--- config.mk ---
export PLATFORM = ihp-sg13g2
export DESIGN_NAME = elastic_pipeline_register
export DESIGN_NICKNAME = d
export VERILOG_FILES = /design/src/rtl/pipeline_pkg.sv /design/src/rtl/elastic_pipeline_register.sv
export SDC_FILE = /design/constraint.sdc
export NUM_CORES = 1
export LEC_CHECK = 0
export BUFFER_PORTS_ARGS = -buffer_cell sg13g2_buf_2
export CAP_MARGIN = 20
export CORE_UTILIZATION = 45
export CTS_CLUSTER_DIAMETER = 120
export CTS_CLUSTER_SIZE = 5
export DETAILED_ROUTE_END_ITERATION = 10
export PLACE_DENSITY = 0.67
export SLEW_MARGIN = 10
export SYNTH_ARGS = -nofsm -noshare
export SYNTH_HDL_FRONTEND = slang
export SYNTH_SLANG_ARGS = --single-unit
--- constraint.sdc ---
create_clock -name clock -period 2.3 [get_ports clock]
set_input_delay 0 -clock clock [delete_from_list [all_inputs] [get_ports clock]]
set_output_delay 0 -clock clock [all_outputs]
set_load 0.005 [all_outputs]
--- src/rtl/pipeline_pkg.sv ---
// Shared state and occupancy encodings for the two-entry elastic pipeline stage.
package pipeline_pkg;

  typedef enum logic [1:0] {
    EMPTY = 2'd0,
    BUSY  = 2'd1,
    FULL  = 2'd2
  } state_t;

  localparam logic [1:0] OCC_EMPTY = 2'd0;
  localparam logic [1:0] OCC_BUSY  = 2'd1;
  localparam logic [1:0] OCC_FULL  = 2'd2;

  function automatic logic [1:0] occ_of(input state_t s);
    case (s)
      BUSY:    occ_of = OCC_BUSY;
      FULL:    occ_of = OCC_FULL;
      default: occ_of = OCC_EMPTY;
    endcase
  endfunction

endpackage

--- src/rtl/elastic_pipeline_register.sv ---
// Two-entry elastic stage (main + skid); one-cycle latency, strict FIFO order.
// Backpressure: registered inReady drops only when both entries are held, so outReady never reaches inReady combinationally.
module elastic_pipeline_register
  import pipeline_pkg::*;
#(
  parameter int DATA_WIDTH     = 32,
  parameter int COUNT_WIDTH    = 16,
  parameter int CLEAR_ON_FLUSH = 1
) (
  input  logic                   clock,
  input  logic                   reset,
  input  logic                   inValid,
  input  logic [DATA_WIDTH-1:0]  inData,
  output logic                   inReady,
  output logic                   outValid,
  output logic [DATA_WIDTH-1:0]  outData,
  input  logic                   outReady,
  input  logic                   flush,
  output logic [1:0]             occupancy,
  output logic [COUNT_WIDTH-1:0] stallCount
);

  state_t                 state_q, state_d;
  logic [DATA_WIDTH-1:0]  main_q, main_d;
  logic [DATA_WIDTH-1:0]  skid_q, skid_d;
  logic [COUNT_WIDTH-1:0] stall_q, stall_d;
  logic                   in_ready_q, in_ready_d;
  logic                   xfer_in, xfer_out;

  assign outValid   = (state_q != EMPTY);
  assign outData    = main_q;
  assign occupancy  = occ_of(state_q);
  assign inReady    = in_ready_q;
  assign stallCount = stall_q;

  assign xfer_in  = inValid & in_ready_q;
  assign xfer_out = outValid & outReady;

  always_comb begin
    state_d = state_q;
    main_d  = main_q;
    skid_d  = skid_q;
    stall_d = stall_q;

    // Stall cycles are counted regardless of flush, saturating at all-ones.
    if (outValid && !outReady && (stall_q != {COUNT_WIDTH{1'b1}}))
      stall_d = stall_q + {{(COUNT_WIDTH-1){1'b0}}, 1'b1};

    if (flush) begin
      state_d = EMPTY;
      if (CLEAR_ON_FLUSH != 0) begin
        main_d = '0;
        skid_d = '0;
      end
    end else begin
      case (state_q)
        EMPTY: begin
          if (xfer_in) begin
            state_d = BUSY;
            main_d  = inData;
          end
        end
        BUSY: begin
          if (xfer_in && xfer_out) begin
            main_d = inData;
          end else if (xfer_in) begin
            state_d = FULL;
            skid_d  = inData;
          end else if (xfer_out) begin
            state_d = EMPTY;
          end
        end
        FULL: begin
          if (xfer_out) begin
            state_d = BUSY;
            main_d  = skid_q;
          end
        end
        default: state_d = EMPTY;
      endcase
    end

    in_ready_d = (state_d != FULL);
  end

  always_ff @(posedge clock) begin
    if (!reset) begin
      state_q    <= EMPTY;
      main_q     <= '0;
      skid_q     <= '0;
      stall_q    <= '0;
      in_ready_q <= 1'b0;
    end else begin
      state_q    <= state_d;
      main_q     <= main_d;
      skid_q     <= skid_d;
      stall_q    <= stall_d;
      in_ready_q <= in_ready_d;
    end
  end

endmodule
==> results of run 1 <==
kinds of logic (layout without fill, tap and decap cells):
logic type,after synthesis,after routing,share of synthesized area [%]
mux,39,39,9.181
other cells,1,83,0.09416
buf+inv,54,212,5.273
flops,83,83,52.75
simple gates,197,197,22.53
compound gates,85,85,10.17
critical path: cells and delay by family (launching register included):
family	cells	cell delay, ps
AND/OR/NAND/NOR	3	950
flip-flops	1	240
multiplexers	1	170
cell usage after synthesis:
master / count
inv_1: 9
buf_1: 36
nor4_1: 6
nand2b_1: 3
mux2_1: 39
nand3b_1: 5
nor4_2: 1
nand3_1: 2
nand4_1: 40
or2_1: 1
nor3_1: 4
nor2_1: 11
dfrbpq_1: 83
nor2_2: 1
nand2_1: 104
a21o_1: 2
buf_8: 1
nor2b_1: 3
tiehi: 1
and3_1: 4
and2_1: 7
or4_2: 1
a21oi_1: 41
or3_1: 1
a221oi_1: 1
and4_1: 3
buf_2: 8
o21ai_1: 41
state kept, by name, summed over array words and instances (netlist names):
name        flops
skid_q         32
outData        32
inReady         1
state_q         2
stallCount     16
final cells by class:
class / count / area (um2)
clock buffer: 17 / 391.9
clock inverter: 13 / 70.76
tie: 83 / 602.4
multi-input combinational: 321 / 3228
inverter: 9 / 48.99
timing repair buffer: 173 / 1778
fill: 946 / 6594
sequential: 83 / 4066
path summary, 6_finish.rpt:
check | from | endpoint | slack [ps]
worst min-delay path | outReady | state_q[0] | 40
worst min register to register | outData[22] | outData[22] | 290
worst max register to register | stallCount[1] | stallCount[10] | 810
worst max-delay path | stallCount[1] | stallCount[10] | 810
per-stage QoR:
stage	setup WS (ps)	instance area [um2]	hold WS [ps]	std cells
2_1_floorplan	1173	8303	103.7	541
3_3_place_gp	909.3	9070	179.5	629
3_5_place_dp	856.1	9070	187.3	629
4_1_cts	830.9	10190	28.45	699
5_1_grt	631.9	10190	31.71	699
6_report	811.5	10190	42.96	699
what timing repair did:
item	in CTS	in global routing
resized for setup	0	0
hold buffers	40	0
hold endpoints to repair	67	0
per-layer routing:
metal	GRT usage, %	wire, um	up-vias
Metal1	-	-	2052
Metal2	19.81	8211	1732
Metal3	11.88	6666	77
Metal4	0	285	3
Metal5	0	23	-
placed cells by master, fill, tap and decap left out, drive strengths merged:
cell / instances
or2: 1
nor2: 12
a21oi: 41
nor2b: 3
nand3b: 5
tiehi: 83
nand2: 104
dlygate4sd3: 40
o21ai: 41
or4: 1
and2: 7
and4: 3
nand4: 40
buf: 150
a21o: 2
a221oi: 1
inv: 22
dfrbpq: 83
nand2b: 3
mux2: 39
or3: 1
nor3: 4
and3: 4
nor4: 7
nand3: 2
power by group through the flow:
stage / Sequential, mW / Clock (mW) / Combinational, mW
5_1_grt: 1.98 / 1.01 / 0.213
6_report: 1.98 / 0.937 / 0.191
2_1_floorplan: 2.00 / 0 / 0.0876
4_1_cts: 1.98 / 0.961 / 0.189
3_5_place_dp: 2.00 / 0 / 0.151
3_3_place_gp: 2.00 / 0 / 0.150
==> results.json, run 1 <==
{
  "viasPerCell": 5.528,
  "cp_cell_sequence": "nand4_1 > nor4_2 > nand4_1 > mux2_1",
  "gp_congestion": 0.5386,
  "grt_usage_pct": 7.693,
  "grt_max_degree": 17,
  "fp.dieH_um": 165.9,
  "wl_per_cell_um": 21.72,
  "syn_inst": 459,
  "avgSynthCellArea_um2": 16.79,
  "finalHoldViolations": 0,
  "ys_warn_count": 1,
  "cts-root-buf": "buf_4",
  "overflow": 0,
  "pwr-share-comb_pct": 6.1,
  "cts_tree": "done",
  "start_util_pct": 45.93,
  "grt_antenna_before_repair": 0,
  "area_growth_pct": 32.16,
  "p_int_mw": 2.609,
  "path_clk_slew_ps": 40,
  "cp_max_fo": 8,
  "ioPinCount": 89,
  "drv_fanout": 1,
  "slew_viol_final": 0,
  "leakage_nw": 456.8,
  "clock_latency_ps": 340,
  "coreArea_um2": 16780,
  "ys_ff_latch": 83,
  "wl_um": 15190,
  "drc": 0,
  "final_util_pct": 60.71,
  "powerDensity_nw_per_um2": 305.5,
  "port_buffers": 88,
  "outcome": "complete, but fails checks",
  "tightest_slew_ps": 407.8,
  "num_vias": 3864,
  "fp.dieW_um": 165.9,
  "drtIter0Drc": 213,
  "slowest_delay_ps": 410,
  "clockPowerShare_pct": 30.1,
  "nets": 725,
  "arrival_ps": 1710,
  "crit_type": "reg2reg",
  "ant_nets": 0,
  "synth_top_area_share_pct": 52.75,
  "setup_violations": 0,
  "worstHoldPathType": "in2reg",
  "p_sw_mw": 0.5019,
  "dieArea_um2": 27510,
  "worst_setup_path_end_kind": "register",
  "diodes": 0,
  "syn-cell-area_um2": 7708,
  "maxCapViolCount": 0,
  "swShare_pct": 16.13,
  "power_mw": 3.111,
  "first_global_vias": 3951,
  "cts_setup_buffers": 0,
  "htreeDepth": 4,
  "fin_crit_sh_pct": 64.72,
  "setup_tns_ps": 0,
  "yosysSeqAreaShare_pct": 52.75,
  "cts_sinks": 83,
  "finalCriticalPeriod_ps": 1488,
  "seqPwrFrac_pct": 63.7,
  "yosysTopAreaCell": "dfrbpq_1",
  "numCtsBuffers": 17,
  "clock_skew_ps": 5.484,
  "taps": 0,
  "maxSlewHeadroom_pct": 83.74,
  "drive_above_1_share_pct": 15.45,
  "ff2ff_path_depth": 4,
  "start_kind": "register",
  "violations": "max-fanout violations",
  "cp_slowest_cell": "nor4_2",
  "row_count": 34,
  "netlist-cell-type-count": 28,
  "firstDrtPassIters": 4,
  "ir_drop_mv": 4.339,
  "crit_required_ps": 2520,
  "rsz0062_at_grt": "false",
  "fmax_mhz": 671.8,
  "crit_top_cell": "nand4_1",
  "dpl.hpwl_um": 11670,
  "cts_max_path_buffers": 2,
  "min_path_cells": 4,
  "ys_top_cells_by_area": "dfrbpq_1 53%, nand2_1 9.8%, mux2_1 9.2%",
  "grt_first_pass_wirelength_um": 24790
}
(Power assumes the default switching activity.)
==> inputs of run 2 (changes only) <==
==> constraint.sdc (replaced) <==
create_clock -name clock -period 1.4 [get_ports clock]
set_input_delay 0 -clock clock [delete_from_list [all_inputs] [get_ports clock]]
set_output_delay 0 -clock clock [all_outputs]
set_load 0.005 [all_outputs]
==> run 2 against run 1 <==
Net effect:
- worst setup slack got worse by 710 ps
- count of clock-buffer cells in the layout stayed put
- power grew 64%
- via count is 1.1% higher
- final cell count rose by 1.6%
- critical path type unchanged
- highest routed layer is now Metal4
- hold slack got worse by 12 ps
- the run still ends with max-fanout violations unresolved
- largest cell class unchanged
- first-iteration DRC count shrank 21%
- combinational power is 66% higher
- wire length decreased by 0.35%
==> results.json, run 2 (synthesis results as in run 1) <==
{
  "grt_usage_pct": 7.632,
  "maxSlewHeadroom_pct": 87.69,
  "crit_required_ps": 1620,
  "wl_per_cell_um": 21.31,
  "finalHoldViolations": 0,
  "drc": 0,
  "cts_tree": "done",
  "violations": "max-fanout violations",
  "setup_tns_ps": 0,
  "taps": 0,
  "outcome": "complete, but fails checks",
  "powerDensity_nw_per_um2": 496.1,
  "ioPinCount": 89,
  "worstHoldPathType": "in2reg",
  "dieArea_um2": 27510,
  "dr_wl_metal3_um": 6769,
  "fin_crit_sh_pct": 93.09,
  "coreArea_um2": 16780,
  "slowest_delay_ps": 390,
  "critical_path.startpoint": "state_q[1]",
  "wl_um": 15130,
  "final_cell_mix": "104 x nand2_1, 97 x buf_2, 83 x tiehi, 82 x dfrbpq_1, 45 x buf_1",
  "setup_violations": 0,
  "ir_drop_mv": 9.600,
  "finalCriticalPeriod_ps": 1303,
  "cts_max_path_buffers": 2,
  "metal4_length_um": 297,
  "dp_cells": 639,
  "leakage_nw": 451.3,
  "metal2_length_um": 8065,
  "numCtsBuffers": 17,
  "highest_layer": "Metal4",
  "path_clk_slew_ps": 40,
  "port_buffers": 88,
  "stdcell_count": 710,
  "grt_antenna_before_repair": 0,
  "arrival_ps": 1520,
  "fmax_mhz": 767.3,
  "viasPerCell": 5.501,
  "nets": 736,
  "row_count": 34,
  "cp_max_fo": 6,
  "crit_type": "reg2reg",
  "fp.dieW_um": 165.9,
  "timing.rr.start": "state_q[1]",
  "grt_first_pass_wirelength_um": 24600,
  "cp_cell_sequence": "nand3b_1 > nand2b_1 > nand2_1 > a21oi_1 > dlygate4sd3_1",
  "worst_setup_path_end_kind": "register",
  "start_kind": "register",
  "clock_skew_ps": 4.294,
  "clock_latency_ps": 340,
  "rsz0062_at_grt": "false",
  "area_growth_pct": 33.66,
  "drv_fanout": 1,
  "grt_max_degree": 17,
  "cts_sinks": 83,
  "holdCritStartpoint": "inValid",
  "reg2reg_setup_slack_ps": 100,
  "overflow": 0,
  "first_global_vias": 3932,
  "gp_congestion": 0.5319,
  "critPathTopFamily": "simple AND/OR/NAND/NOR gates",
  "diodes": 0,
  "maxCapViolCount": 0,
  "cts-root-buf": "buf_4",
  "num_vias": 3906,
  "drive_above_1_share_pct": 17.04,
  "cp_num_buf_inv": 1,
  "firstDrtPassIters": 4,
  "dpl.hpwl_um": 11570,
  "tightest_slew_ps": 308.7,
  "ant_nets": 0,
  "drtIter0Drc": 169,
  "htreeDepth": 4,
  "slew_viol_final": 0,
  "layout_commonest_cell": "nand2_1",
  "start_util_pct": 45.93,
  "fp.dieH_um": 165.9,
  "cp_slowest_cell": "dlygate4sd3_1"
}
[run 2: changes by cell type in the layout (fill, tap and decap cells not counted), sizes merged]
cell / before / now
buf: 150 / 161
[run 2: final cells by class]
cell class | count | area (um2)
clock buffers | 17 | 391.9
repair buffers | 184 | 1889
multi-input cells | 321 | 3231
flip-flops and latches | 83 | 4068
fillers | 928 | 6477
inverters | 9 | 48.99
tie cells | 83 | 602.4
clock inverters | 13 | 70.76
[run 2: path summary, 6_finish.rpt]
check / end / cells past startpoint
max: skid_q[16] / 5
min: state_q[0] / 5
max reg2reg: skid_q[16] / 5
min reg2reg: outData[5] / 2
[run 2: power by group]
group,switching (mW),internal (mW)
Clock,0.644,0.890
Combinational,0.162,0.156
Sequential,0.0134,3.25
Total,0.819,4.29
[run 2: worst reg2reg max path: stages, from the launching register on]
cell	delay, ps
dfrbpq_1	220
nand3b_1	180
nand2b_1	240
nand2_1	80
a21oi_1	70
dlygate4sd3_1	390
[run 2: routing by layer]
layer,track usage (%),vias to the layer above
Metal1,-,2073
Metal2,19.63,1769
Metal3,11.76,64
Metal4,0.06571,0
Metal5,0,-
[run 2: what timing repair did]
action                                 in CTS  in global routing
hold buffers                               40                  0
gates resized for setup                     0                  4
setup endpoints to repair                   0                  5
endpoints found under the hold margin      70                  0
setup buffers                               0                  1
[run 2: stage by stage]
| step | area, um2 | utilization (%) | total power [mW] | hold slack, ps | setup WS (ps) |
|---|---|---|---|---|---|
| floorplan | 8303 | - | 3.434 | 103.7 | 273.4 |
| global placement | 9170 | 54.65 | 3.543 | 180.1 | 206.0 |
| detailed placement | 9170 | 54.65 | 3.546 | 184.5 | 113.9 |
| CTS | 10290 | 61.30 | 5.143 | 14.57 | 37.02 |
| global route | 10300 | 61.40 | 5.289 | 25.78 | 10.38 |
| finish | 10300 | 61.40 | 5.111 | 31.06 | 96.72 |
==> inputs of run 3 (changes only) <==
--- a/config.mk
+++ b/config.mk
@@ -11,6 +11,7 @@
 export CTS_CLUSTER_DIAMETER = 120
 export CTS_CLUSTER_SIZE = 5
 export DETAILED_ROUTE_END_ITERATION = 10
+export MAX_ROUTING_LAYER = Metal4
 export PLACE_DENSITY = 0.67
 export SLEW_MARGIN = 10
 export SYNTH_ARGS = -nofsm -noshare
==> run 3 against run 2 <==
Net effect:
- the flow still finishes with violations (max-fanout violations)
- hold slack got worse by 1.5 ps
- first-iteration DRC count increased by 2.4%
- count of clock-buffer cells in the layout unchanged
- fmax increased by 0.22%
- global-route usage increased by 3.0 points
- wire length about the same
- via count increased by 0.10%
- critical endpoint unchanged
- largest cell class unchanged
- largest power group unchanged
==> results.json, run 3 (synthesis results as in run 1) <==
{
  "drv_fanout": 1,
  "worst_setup_path_end_kind": "register",
  "fillCellCount": 928,
  "first_global_vias": 3966,
  "pre_cts_slack_ps": 113.9,
  "layout_commonest_cell": "nand2_1",
  "violations": "max-fanout violations",
  "maxSlewHeadroom_pct": 87.76,
  "start_kind": "register",
  "cts_sinks": 83,
  "power_mw": 5.111,
  "grt_antenna_before_repair": 0,
  "tightest_slew_ps": 306.8,
  "outcome": "complete, but fails checks",
  "clock_skew_ps": 3.914,
  "path_clk_slew_ps": 40,
  "slowest_delay_ps": 390,
  "dieArea_um2": 27510,
  "overflow": 0,
  "num_vias": 3910,
  "ant_nets": 0,
  "setup_ws_ps": 99.61,
  "setup_tns_ps": 0,
  "rsz0062_at_grt": "false",
  "multi_input_area_um2": 3231,
  "finalCriticalPeriod_ps": 1300,
  "p_sw_mw": 0.8192,
  "start_util_pct": 45.93,
  "worstHoldPathType": "in2reg",
  "fmax_mhz": 769.0,
  "firstDrtPassIters": 4,
  "viasPerCell": 5.507,
  "fin_crit_sh_pct": 92.89,
  "metal2_length_um": 7978,
  "cp_cell_sequence": "nand3b_1 > nand2b_1 > nand2_1 > a21oi_1 > dlygate4sd3_1",
  "port_buffers": 88,
  "coreArea_um2": 16780,
  "finalHoldViolations": 0,
  "regArea_um2": 4068,
  "cts-root-buf": "buf_4",
  "diodes": 0,
  "dpl.hpwl_um": 11570,
  "maxCapViolCount": 0,
  "ir_drop_mv": 9.620,
  "area_growth_pct": 33.66,
  "cp_slowest_cell": "dlygate4sd3_1",
  "wl_per_cell_um": 21.32,
  "slew_viol_final": 0,
  "swShare_pct": 16.03,
  "grt_first_pass_wirelength_um": 24610,
  "cts_max_path_buffers": 2,
  "taps": 0,
  "critPathTopFamily": "simple AND/OR/NAND/NOR gates",
  "grt_max_degree": 17,
  "gp_congestion": 0.6630,
  "p_int_mw": 4.291,
  "crit_required_ps": 1620,
  "cp_num_buf_inv": 1,
  "pwr-share-comb_pct": 6.2,
  "leakage_nw": 451.3,
  "final_cell_mix": "104 x nand2_1, 97 x buf_2, 83 x tiehi, 82 x dfrbpq_1, 45 x buf_1",
  "cp_max_fo": 6,
  "row_count": 34,
  "cts_tree": "done",
  "drc": 0,
  "metal4_length_um": 443,
  "drive_above_1_share_pct": 17.04,
  "clock_latency_ps": 340,
  "fp.dieW_um": 165.9,
  "clockPowerShare_pct": 30.0,
  "setup_violations": 0,
  "crit_type": "reg2reg",
  "grt_usage_pct": 10.60,
  "seqPwrFrac_pct": 63.8,
  "ioPinCount": 89,
  "arrival_ps": 1520,
  "numCtsBuffers": 17,
  "dr_wl_metal3_um": 6712,
  "fp.dieH_um": 165.9,
  "htreeDepth": 4,
  "wl_um": 15130,
  "powerDensity_nw_per_um2": 496.1,
  "drtIter0Drc": 173,
  "nets": 736
}
[run 3: cell counts in the layout (fill, tap and decap cells not counted)]
No cell type changed its count.
[run 3: area by class of cell]
cell class / count / share of cell area, %
inverter: 9 / 0.4755
sequential: 83 / 39.49
clock inverter: 13 / 0.6869
tie: 83 / 5.847
clock buffer: 17 / 3.804
timing repair buffer: 184 / 18.33
multi-input combinational: 321 / 31.37
[run 3: stage by stage]
stage	hold slack (ps)	std cells	cell area (um2)	util, %
6_report	29.53	710	10300	61.40
5_1_grt	25.78	710	10300	61.40
4_1_cts	14.57	709	10290	61.30
3_5_place_dp	184.5	639	9170	54.65
3_3_place_gp	180.1	639	9170	54.65
2_1_floorplan	103.7	541	8303	-
[run 3: what timing repair did]
action | CTS | global route
gates resized for setup | 0 | 4
setup endpoints to repair | 0 | 5
hold buffers | 40 | 0
endpoints found under the hold margin | 70 | 0
setup buffers | 0 | 1
[run 3: final timing paths]
check | from | to | slack (ps) | cells past startpoint
worst min register to register | outData[5] | outData[5] | 290 | 2
worst max register to register | state_q[1] | skid_q[16] | 100 | 5
worst max-delay path | state_q[1] | skid_q[16] | 100 | 5
worst min-delay path | inValid | state_q[0] | 30 | 5
[run 3: layer usage]
layer   up-vias  track usage (%)  share of wire (%)
Metal5        -                -                  0
Metal4        0          0.04929                2.9
Metal1     2071                -                  -
Metal3       98            11.73                 44
Metal2     1741            19.66                 53
[run 3: power groups by stage]
| stage | Sequential [mW] | Clock [mW] | Combinational, mW |
|---|---|---|---|
| 2_1_floorplan | 3.29 | 0 | 0.144 |
| 6_report | 3.26 | 1.53 | 0.318 |
| 5_1_grt | 3.26 | 1.68 | 0.353 |
| 3_3_place_gp | 3.29 | 0 | 0.250 |
| 4_1_cts | 3.26 | 1.57 | 0.315 |
| 3_5_place_dp | 3.29 | 0 | 0.252 |
[run 3: worst register-to-register path, stage by stage (launching register included)]
cell and delay (ps):
dfrbpq_1 220, nand3b_1 180, nand2b_1 240, nand2_1 80, a21oi_1 70, dlygate4sd3_1 390
